[src/rtl/delta_event_fifo_if.sv]
// Event-FIFO bus: neuron-side spike inputs, readout handshake and status outputs.
// The master modport drives the stimulus side; the slave modport is the FIFO itself.
interface delta_event_fifo_if #(
    parameter int unsigned DATA_W = 8,
    parameter int unsigned TS_W   = 8,
    parameter int unsigned DEPTH  = 4,
    parameter int unsigned DROP_W = 8
);
    localparam int unsigned LVL_W = $clog2(DEPTH) + 1;

    logic              spike_in;
    logic [DATA_W-1:0] diff_in;
    logic              ev_ready;
    logic              clr_ovf;
    logic              ev_valid;
    logic [TS_W-1:0]   ev_ts;
    logic [DATA_W-1:0] ev_diff;
    logic [LVL_W-1:0]  level;
    logic              ovf_flag;
    logic [DROP_W-1:0] drop_cnt;

    modport master (
        output spike_in, diff_in, ev_ready, clr_ovf,
        input  ev_valid, ev_ts, ev_diff, level, ovf_flag, drop_cnt
    );

    modport slave (
        input  spike_in, diff_in, ev_ready, clr_ovf,
        output ev_valid, ev_ts, ev_diff, level, ovf_flag, drop_cnt
    );
endinterface

[src/rtl/delta_event_fifo.sv]
// Timestamps delta spikes and buffers (ts, magnitude) events in a first-word-fall-through
// FIFO with valid/ready readout, sticky overflow flag and saturating drop counter.
module delta_event_fifo #(
    parameter int unsigned DATA_W = 8,
    parameter int unsigned TS_W   = 8,
    parameter int unsigned DEPTH  = 4,
    parameter int unsigned DROP_W = 8
) (
    input  logic                clk,
    input  logic                reset,
    delta_event_fifo_if.slave   bus
);
    localparam int unsigned PTR_W = $clog2(DEPTH);
    localparam int unsigned LVL_W = PTR_W + 1;
    localparam logic [LVL_W-1:0] FULL_LVL = LVL_W'(DEPTH);

    logic [TS_W-1:0]   r_ts;
    logic [PTR_W-1:0]  r_wr_ptr;
    logic [PTR_W-1:0]  r_rd_ptr;
    logic [LVL_W-1:0]  r_level;
    logic              r_ovf;
    logic [DROP_W-1:0] r_drop_cnt;
    logic [TS_W-1:0]   r_mem_ts   [DEPTH];
    logic [DATA_W-1:0] r_mem_diff [DEPTH];

    logic w_empty;
    logic w_full;
    logic w_pop;
    logic w_push;
    logic w_drop;

    // A pop frees the head slot this edge, so a full FIFO can still take a push.
    always_comb begin
        w_empty = (r_level == '0);
        w_full  = (r_level == FULL_LVL);
        w_pop   = !w_empty && bus.ev_ready;
        w_push  = bus.spike_in && (!w_full || w_pop);
        w_drop  = bus.spike_in && w_full && !w_pop;
    end

    always_ff @(posedge clk) begin
        if (reset) begin
            r_ts       <= '0;
            r_wr_ptr   <= '0;
            r_rd_ptr   <= '0;
            r_level    <= '0;
            r_ovf      <= 1'b0;
            r_drop_cnt <= '0;
        end else begin
            r_ts <= r_ts + TS_W'(1);
            if (w_push) begin
                r_wr_ptr <= r_wr_ptr + PTR_W'(1);
            end
            if (w_pop) begin
                r_rd_ptr <= r_rd_ptr + PTR_W'(1);
            end
            if (w_push && !w_pop) begin
                r_level <= r_level + LVL_W'(1);
            end else if (w_pop && !w_push) begin
                r_level <= r_level - LVL_W'(1);
            end
            // Clear wins over a coincident drop; that drop goes uncounted.
            if (bus.clr_ovf) begin
                r_ovf      <= 1'b0;
                r_drop_cnt <= '0;
            end else if (w_drop) begin
                r_ovf <= 1'b1;
                if (r_drop_cnt != '1) begin
                    r_drop_cnt <= r_drop_cnt + DROP_W'(1);
                end
            end
        end
    end

    always_ff @(posedge clk) begin
        if (!reset && w_push) begin
            r_mem_ts[r_wr_ptr]   <= r_ts;
            r_mem_diff[r_wr_ptr] <= bus.diff_in;
        end
    end

    assign bus.ev_valid = !w_empty;
    assign bus.ev_ts    = w_empty ? '0 : r_mem_ts[r_rd_ptr];
    assign bus.ev_diff  = w_empty ? '0 : r_mem_diff[r_rd_ptr];
    assign bus.level    = r_level;
    assign bus.ovf_flag = r_ovf;
    assign bus.drop_cnt = r_drop_cnt;
endmodule
[src/flat_wrapper.sv]
// flat-port wrapper written by rule: the top's interface ports become plain ports
module delta_event_fifo_flat 
#(
    parameter int unsigned DATA_W = 8,
    parameter int unsigned TS_W   = 8,
    parameter int unsigned DEPTH  = 4,
    parameter int unsigned DROP_W = 8
)
  (clk, reset, bus_spike_in, bus_diff_in, bus_ev_ready, bus_clr_ovf, bus_ev_valid, bus_ev_ts, bus_ev_diff, bus_level, bus_ovf_flag, bus_drop_cnt);
  delta_event_fifo_if #(.DATA_W(DATA_W), .TS_W(TS_W), .DEPTH(DEPTH), .DROP_W(DROP_W)) bus_i ();
  input  logic clk;
  input  logic reset;
  input wire logic [$bits(bus_i.spike_in)-1:0] bus_spike_in;
  input wire logic [$bits(bus_i.diff_in)-1:0] bus_diff_in;
  input wire logic [$bits(bus_i.ev_ready)-1:0] bus_ev_ready;
  input wire logic [$bits(bus_i.clr_ovf)-1:0] bus_clr_ovf;
  output wire logic [$bits(bus_i.ev_valid)-1:0] bus_ev_valid;
  output wire logic [$bits(bus_i.ev_ts)-1:0] bus_ev_ts;
  output wire logic [$bits(bus_i.ev_diff)-1:0] bus_ev_diff;
  output wire logic [$bits(bus_i.level)-1:0] bus_level;
  output wire logic [$bits(bus_i.ovf_flag)-1:0] bus_ovf_flag;
  output wire logic [$bits(bus_i.drop_cnt)-1:0] bus_drop_cnt;
  assign bus_i.spike_in = bus_spike_in;
  assign bus_i.diff_in = bus_diff_in;
  assign bus_i.ev_ready = bus_ev_ready;
  assign bus_i.clr_ovf = bus_clr_ovf;
  assign bus_ev_valid = bus_i.ev_valid;
  assign bus_ev_ts = bus_i.ev_ts;
  assign bus_ev_diff = bus_i.ev_diff;
  assign bus_level = bus_i.level;
  assign bus_ovf_flag = bus_i.ovf_flag;
  assign bus_drop_cnt = bus_i.drop_cnt;
  delta_event_fifo #(.DATA_W(DATA_W), .TS_W(TS_W), .DEPTH(DEPTH), .DROP_W(DROP_W)) u_core (.clk(clk), .reset(reset), .bus(bus_i));
endmodule
[config.mk]
export PLATFORM = asap7
export DESIGN_NAME = delta_event_fifo_flat
export DESIGN_NICKNAME = d
export VERILOG_FILES = /design/src/rtl/delta_event_fifo_if.sv /design/src/rtl/delta_event_fifo.sv /design/src/flat_wrapper.sv
export SDC_FILE = /design/constraint.sdc
export NUM_CORES = 1
export LEC_CHECK = 0
export BUFFER_PORTS_ARGS = -buffer_cell BUFx3_ASAP7_75t_R
export CAP_MARGIN = 20
export CORE_MARGIN = 1
export CORE_UTILIZATION = 64
export CORNER = BC
export DETAILED_ROUTE_END_ITERATION = 8
export PLACE_DENSITY = 0.86
export SKIP_CTS_REPAIR_TIMING = 1
export SYNTH_ARGS = -nofsm -noshare
export SYNTH_HDL_FRONTEND = slang
export SYNTH_SLANG_ARGS = --single-unit
export TNS_END_PERCENT = 30
[constraint.sdc]
# times in ps, capacitances in fF
create_clock -name clk -period 610 [get_ports clk]
set_input_delay 91.5 -clock clk [delete_from_list [all_inputs] [get_ports clk]]
set_output_delay 91.5 -clock clk [all_outputs]
set_load 2 [all_outputs]
==> key figures, run 1 <==
Outcome
  • Status: finished clean

Power and ir drop
  • Sw Ratio: 31.9%
  • Max VDD drop: 0.00375 V
  • Power, Total: 0.901 mW
  • Comb pwr share: 37.8%
  • Clock group share of total power: 15.7%
  • Pwr Density: 13500 nW/um2
  • Internal: 0.614 mW
  • Reg power frac: 46.5%
  • Switch Pwr: 0.287 mW
  • LEAKAGE: 41.1 nW

Clock network
  • H-tree levels: 3
  • Clk buf depth: 2
  • CTS sink cnt: 90
  • Worst skew pair latency: 49 ps
  • CTS root buf: BUFx2
  • CTS buffer count: 9
  • Clock-pin slew on the worst setup and hold paths: 31 ps
  • CTS tree: built

Place
  • Pre-CTS setup slack: 299 ps
  • Hpwl dp: 725 um
  • RePlAce Congestion: 0.508
  • Post-DP Area: 65.1 um2
  • Port bufs: 41

Critical path
  • FF-to-FF path depth: 4
  • R2R Path End: u_core.r_mem_ts[3][5]
  • Worst R2R Start: u_core.bus.level[2]
  • Worst R2R Setup Slack: 343 ps
  • Slowest cell on the critical path: DFFHQNx2
  • Critical path class: flip-flop to primary output
  • CP Launch Type: flip-flop
  • Crit. End Element: primary output
  • CP cell instances: OA211x2 -> OA21x2 -> BUFx3
  • Worst EP arrival: 275 ps
  • Crit path required time: 519 ps
  • CP Max Fanout: 64
  • CP Buf/Inv Count: 1
  • Largest stage delay, worst path: 117 ps
  • Kind of cell adding the most delay to the critical path: flip-flops

STA
  • Setup ws final: 244 ps
  • Final setup vio count: 0
  • Least-Margin Pin Slew: 226 ps
  • Clock skew: 4.35 ps
  • Slew Limit Fails: 0
  • Slew margin rel.: 29.5%
  • Fmax: 2730 MHz
  • Final Hold Vio Count: 0
  • Final worst path period share: 60.0%
  • Aggregate negative setup slack: 0 ps
  • RSZ-0062 raised after global routing: no
  • Final min period: 366 ps

Min path
  • Hold Crit Depth: 1
  • HP Class: flip-flop to flip-flop
  • Hold Startpoint: u_core.r_mem_ts[2][6]
  • Hold EP: u_core.r_mem_ts[2][6]

Logic synthesis
  • Post-synthesis net count: 505
  • Syn Std Cell Area: 62.0 um2
  • Post-synthesis sequential area ratio: 42.4%
  • Syn Inst Count: 491
  • Yosys reg bits: 90
  • Async SR Flop Fraction: 0%
  • YS warnings: 1
  • Synth Area per Inst: 0.126 um2
  • Cell variety after synth: 31
  • Most used DFF post-synth: DFFHQNx1

Run
  • Maxcap violations: 0

Finish
  • Share of cells above drive strength 1: 30.5%
  • Antenna Cells: 0
  • Area grow syn2layout: 7.91%
  • Final Cell Area: 66.9 um2
  • Area occupied by multi-input gates: 30.2 um2
  • Finished Core Util: 70.4%
  • Layout fillers: 506
  • Reg area: 26.3 um2
  • Fin nets: 524

Global route
  • Vias in the first global route: 3813
  • All-Layer GR Usage: 9.55%
  • Pin count of the biggest net entering global routing: 65
  • First-pass GRT wire length: 1720 um
  • Total congestion overflow: 0

Floorplanning
  • I/O pin count: 42
  • Die W: 11.8 um
  • Die area: 140 um2
  • Vert. Die Dim: 11.8 um
  • Core Box Area: 95.0 um2
  • Initial Util: 65.2%
  • Row cnt: 36

Detailed routing
  • M2 wire length: 407 um
  • Starting DRC count in detailed routing: 137
  • Drt drc: 0
  • Post-DRT Antenna Nets: 0
  • Routed len/inst: 1.80 um
  • Drt pass-1 iters: 4
  • Routed WL: 1050 um
  • WL M3: 508 um
  • Wire length on M4: 101 um
  • DR vias/cell: 7.13
  • Vias: 4178
[Yosys cell counts, drive strengths merged (3+ instances only)]
master,instances,area [um2]
AND2,18,1.57
AND3,58,5.19
AND4,3,0.306
AO21,39,3.41
AOI21,26,3.03
BUF,33,2.58
DFFHQN,90,26.2
INV,67,2.96
NAND2,53,4.81
NOR2,5,0.437
OA21,27,2.76
OA211,39,4.55
OAI21,5,0.583
OR2,4,0.350
OR3,8,0.700
OR4,3,0.306
XOR2,4,0.642
[placed cells by master, fill, tap and decap left out, types with 3 or more instances in the layout]
cell type  netlist  final
AND2x2          18     18
AND3x1          57     57
AND4x1           3      3
AO21x1          39     39
AOI21x1         26     26
BUFx12           0      4
BUFx2           25     10
BUFx3            7     41
DFFHQNx1        90     89
INVx1           66     66
NAND2x1         50     50
NAND2x2          3      3
NOR2x1           5      5
OA211x2         39     39
OA21x2          27     27
OAI21x1          5      5
OR2x2            4      4
OR3x1            8      8
OR4x1            3      3
XOR2x2           4      4
[metal layers]
metal / part of all wire, % / vias to the layer above / global-route usage (%)
M1: - / 1682 / -
M2: 39 / 2216 / 22.8
M3: 48 / 241 / 18.6
M4: 9.6 / 39 / 2.01
M5: 3.3 / 0 / 3.40
M6: 0 / 0 / 0
M7: 0 / - / 0
[power groups by stage]
| stage | Sequential (mW) | Combinational (mW) | Clock (mW) |
|---|---|---|---|
| floorplan | 0.411 | 0.287 | 0 |
| global placement | 0.428 | 0.335 | 0 |
| detailed placement | 0.429 | 0.340 | 0 |
| CTS | 0.419 | 0.341 | 0.143 |
| global route | 0.424 | 0.356 | 0.150 |
| finish | 0.419 | 0.341 | 0.142 |
[registers in the layout, indices dropped and copies added (netlist names), named ones only]
name / count
u_core.r_mem_diff: 32
u_core.r_mem_ts: 32
u_core.bus.drop_cnt: 8
u_core.r_ts: 8
u_core.bus.level: 3
u_core.r_rd_ptr: 2
u_core.r_wr_ptr: 2
u_core.bus.ovf_flag: 1
[area by class of cell]
type,count,area share (%)
flip-flops and latches,90,39.3
well taps,72,3.14
multi-input cells,301,45.1
repair buffers,41,5.36
clock buffers,15,2.66
inverters,67,4.43
[worst max-delay path by stage]
| stage | end | slack, ps | cells past startpoint |
|---|---|---|---|
| final | bus_ev_diff[6] | 244 | 3 |
| after global routing | bus_ev_diff[2] | 237 | 3 |
| after CTS | bus_ev_diff[0] | 254 | 3 |
| after detailed placement | u_core.r_mem_diff[3][6] | 299 | 5 |
| after global placement | u_core.r_mem_diff[3][5] | 302 | 5 |
| after floorplan | u_core.bus.level[1] | 360 | 7 |
[per-stage QoR]
stage                     cells  hold WS [ps]
after floorplan             491          35.2
after global placement      571          35.9
after detailed placement    571          36.4
after CTS                   586          37.4
after global routing        586          38.5
final                       586          37.1
[cell families after synthesis]
family	synth area share [%]
AND/OR/NAND/NOR	22.4
AO/OA/AOI/OAI	24.6
buffers and inverters	8.94
flip-flops	42.4
XOR/XNOR	1.29
adder cells (fa/ha/maj)	0.329
Power figures use the tool's default switching activity.
==> inputs of run 2 (changes only) <==
--- a/config.mk
+++ b/config.mk
@@ -5,13 +5,14 @@
 export SDC_FILE = /design/constraint.sdc
 export NUM_CORES = 1
 export LEC_CHECK = 0
+export ABC_AREA = 1
 export BUFFER_PORTS_ARGS = -buffer_cell BUFx3_ASAP7_75t_R
 export CAP_MARGIN = 20
 export CORE_MARGIN = 1
-export CORE_UTILIZATION = 64
+export CORE_UTILIZATION = 59
 export CORNER = BC
 export DETAILED_ROUTE_END_ITERATION = 8
-export PLACE_DENSITY = 0.86
+export PLACE_DENSITY = 0.81
 export SKIP_CTS_REPAIR_TIMING = 1
 export SYNTH_ARGS = -nofsm -noshare
 export SYNTH_HDL_FRONTEND = slang
==> constraint.sdc (replaced) <==
# times in ps, capacitances in fF
create_clock -name clk -period 380 [get_ports clk]
set_input_delay 57 -clock clk [delete_from_list [all_inputs] [get_ports clk]]
set_output_delay 57 -clock clk [all_outputs]
set_load 2 [all_outputs]
==> run 2 against run 1 <==
  * Non-clock buffer count rose by 1
  * Critical path type unchanged
  * Sequential power rose by 55%
  * Die area rose by 4.1%
  * Critical endpoint is now bus_ev_ts[2]
  * Highest routed layer unchanged
==> key figures, run 2 <==
Outcome
  • Status: finished clean (unchanged)

STA
  • RSZ-0062 raised after global routing: no (unchanged)
  • Aggregate negative setup slack: 0 ps (unchanged)
  • Final worst path period share: 84.7%
  • Final setup vio count: 0 (unchanged)
  • Slew margin rel.: 44.8% (was 29.5%)
  • Final min period: 322 ps
  • Clock skew: 4.95 ps (was 4.35 ps)
  • Least-Margin Pin Slew: 177 ps (was 226 ps)
  • Fmax: 3110 MHz
  • Final Hold Vio Count: 0 (unchanged)
  • Slew Limit Fails: 0 (unchanged)

Finish
  • Area grow syn2layout: 7.61% (was 7.91%)
  • Antenna Cells: 0 (unchanged)
  • Share of cells above drive strength 1: 30.4% (was 30.5%)
  • Layout fillers: 546 (was 506)
  • Area occupied by multi-input gates: 29.7 um2 (was 30.2 um2)
  • Most frequent cells in the layout: DFFHQNx1, NAND2x1, OA21x2 (was DFFHQNx1, INVx1, AND3x1)
  • Fin nets: 498 (was 524)
  • Final Cell Area: 64.5 um2 (was 66.9 um2)
  • Reg area: 26.2 um2 (was 26.3 um2)
  • Top flop regs: u_core.r_mem_diff (32), u_core.r_mem_ts (32) (unchanged)
  • Most common cell after layout, fill and taps aside: DFFHQNx1 (unchanged)

Global route
  • M3 Usage GRT: 15.9% (was 18.6%)
  • Vias in the first global route: 3631 (was 3813)
  • All-Layer GR Usage: 8.17% (was 9.55%)
  • Busiest grt layer: M2 (unchanged)
  • M2 Track Usage GR: 19.5% (was 22.8%)
  • First-pass GRT wire length: 1610 um (was 1720 um)
  • M4 usage: 2.30% (was 2.01%)
  • Total congestion overflow: 0 (unchanged)
  • Pin count of the biggest net entering global routing: 33 (was 65)

Logic synthesis
  • Post-synthesis net count: 469 (was 505)
  • Synth Area per Inst: 0.132 um2 (was 0.126 um2)
  • Cell variety after synth: 25 (was 31)
  • Synth top area share: 43.8% (was 42.4%)
  • Ranking of synthesized cells by area: DFFHQNx1, OA21x2, NAND2x1, AO21x1, AOI21x1 (was DFFHQNx1, AND3x1, OA211x2, NAND2x1, AO21x1)
  • Synth area leader: DFFHQNx1 (unchanged)
  • Syn Std Cell Area: 60.0 um2 (was 62.0 um2)
  • Top post-synthesis cells by count: DFFHQNx1, NAND2x1, OA21x2, AO21x1, INVx1 (was DFFHQNx1, INVx1, AND3x1, NAND2x1)
  • Yosys reg bits: 90 (unchanged)
  • Count leader, synth: DFFHQNx1 (unchanged)
  • Async SR Flop Fraction: 0% (unchanged)
  • YS warnings: 1 (unchanged)
  • Most used DFF post-synth: DFFHQNx1 (unchanged)
  • Post-synthesis sequential area ratio: 43.8% (was 42.4%)
  • Syn Inst Count: 455 (was 491)

Critical path
  • Crit. End Element: primary output (unchanged)
  • Worst EP arrival: 265 ps (was 275 ps)
  • CP Launch Type: flip-flop (unchanged)
  • Critical path class: flip-flop to primary output (unchanged)
  • CP cell instances: INVx1 -> AO21x1 -> AO21x1 -> AOI21x1 -> BUFx3 (was OA211x2 -> OA21x2 -> BUFx3)
  • CP Max Fanout: 17 (was 64)
  • Slowest cell on the critical path: DFFHQNx1 (was DFFHQNx2)
  • FF-to-FF path depth: 5 (was 4)
  • Crit path required time: 323 ps (was 519 ps)
  • Largest stage delay, worst path: 78 ps (was 117 ps)
  • Most numerous cell on the critical path: AO21x1

Clock network
  • CTS tree: built (unchanged)
  • CTS buffer count: 9 (unchanged)
  • CTS root buf: BUFx2 (unchanged)
  • Clk buf depth: 2 (unchanged)
  • Worst skew pair latency: 49 ps (about the same)
  • CTS sink cnt: 90 (unchanged)
  • Clock-pin slew on the worst setup and hold paths: 31 ps (about the same)
  • H-tree levels: 3 (unchanged)

Floorplanning
  • Core Box Area: 100 um2 (was 95.0 um2)
  • Initial Util: 59.8% (was 65.2%)
  • Vert. Die Dim: 12.1 um (was 11.8 um)
  • Die W: 12.1 um (was 11.8 um)
  • I/O pin count: 42 (unchanged)
  • Row cnt: 37 (was 36)
  • Die area: 146 um2 (was 140 um2)

Detailed routing
  • Routed WL: 922 um (was 1050 um)
  • Routed len/inst: 1.64 um (was 1.80 um)
  • Drt pass-1 iters: 3 (was 4)
  • Starting DRC count in detailed routing: 90 (was 137)
  • Drt drc: 0 (unchanged)
  • Vias: 3717 (was 4178)
  • DR vias/cell: 6.63 (was 7.13)
  • Post-DRT Antenna Nets: 0 (unchanged)

Power and ir drop
  • Comb pwr share: 40.1% (was 37.8%)
  • Switch Pwr: 0.440 mW (was 0.287 mW)
  • Internal: 0.907 mW (was 0.614 mW)
  • Clock group share of total power: 11.7% (was 15.7%)
  • Sw Ratio: 32.7% (was 31.9%)
  • Pwr Density: 20900 nW/um2 (was 13500 nW/um2)
  • LEAKAGE: 37.8 nW (was 41.1 nW)
  • Reg power frac: 48.2% (was 46.5%)
  • Max VDD drop: 0.00659 V (was 0.00375 V)

Min path
  • HP Class: input pin to flip-flop (was flip-flop to flip-flop)
  • Hold Crit Depth: 2 (was 1)

Run
  • Maxcap violations: 0 (unchanged)

Place
  • Hpwl dp: 615 um (was 725 um)
  • Post-DP Area: 63.5 um2 (was 65.1 um2)
  • RePlAce Congestion: 0.505 (was 0.508)
  • Port bufs: 41 (unchanged)
## run 2: cell families after synthesis
family / share of synthesized area (%)
xor+xnor: 1.07
buf+inv: 6.73
compound gates: 29.1
fa+ha+maj: 0.340
simple gates: 19.0
flops: 43.8
## run 2: critical path: cells and delay by family (launching register included)
| family | cells | cell delay [ps] |
|---|---|---|
| AO/OA/AOI/OAI | 3 | 54 |
| buffers and inverters | 2 | 78 |
| flip-flops | 1 | 78 |
## run 2: final cells by class
type	instances	area share, %
clock buffer	11	1.24
clock inverter	3	0.339
inverter	38	2.71
multi-input combinational	303	46.0
sequential	90	40.7
tap	74	3.34
timing repair buffer	42	5.69
## run 2: routing by layer
layer | vias to the layer above | routed length [um]
M5 | 0 | 23
M2 | 2020 | 408
M1 | 1556 | -
M6 | 0 | 0
M4 | 27 | 48
M3 | 114 | 442
M7 | - | 0
## run 2: metrics by stage
stage / cells / setup slack (ps) / hold slack (ps) / util (%) / total power [mW]
6_report: 561 / 58.0 / 22.5 / 64.3 / 1.35
5_1_grt: 561 / 43.3 / 18.3 / 64.3 / 1.39
4_1_cts: 561 / 59.7 / 21.3 / 64.3 / 1.35
3_5_place_dp: 547 / 117 / 41.4 / 63.3 / 1.21
3_3_place_gp: 547 / 122 / 40.8 / 63.3 / 1.20
2_1_floorplan: 455 / 168 / 39.9 / - / 1.10
## run 2: path summary, 6_finish.rpt
path	from	slack (ps)	endpoint
max reg2reg	u_core.bus.level[2]	143	u_core.r_mem_ts[3][2]
max	flip-flop	58	bus_ev_ts[2]
min reg2reg	u_core.r_ts[7]	42	u_core.r_ts[7]
min	bus_diff_in[5]	23	u_core.r_mem_diff[2][5]
## run 2: power groups by stage
stage	sequential, mW	clock [mW]	combinational (mW)
detailed placement	0.665	0	0.541
finish	0.649	0.158	0.540
CTS	0.650	0.159	0.543
global route	0.657	0.170	0.566
floorplan	0.655	0	0.445
global placement	0.664	0	0.535
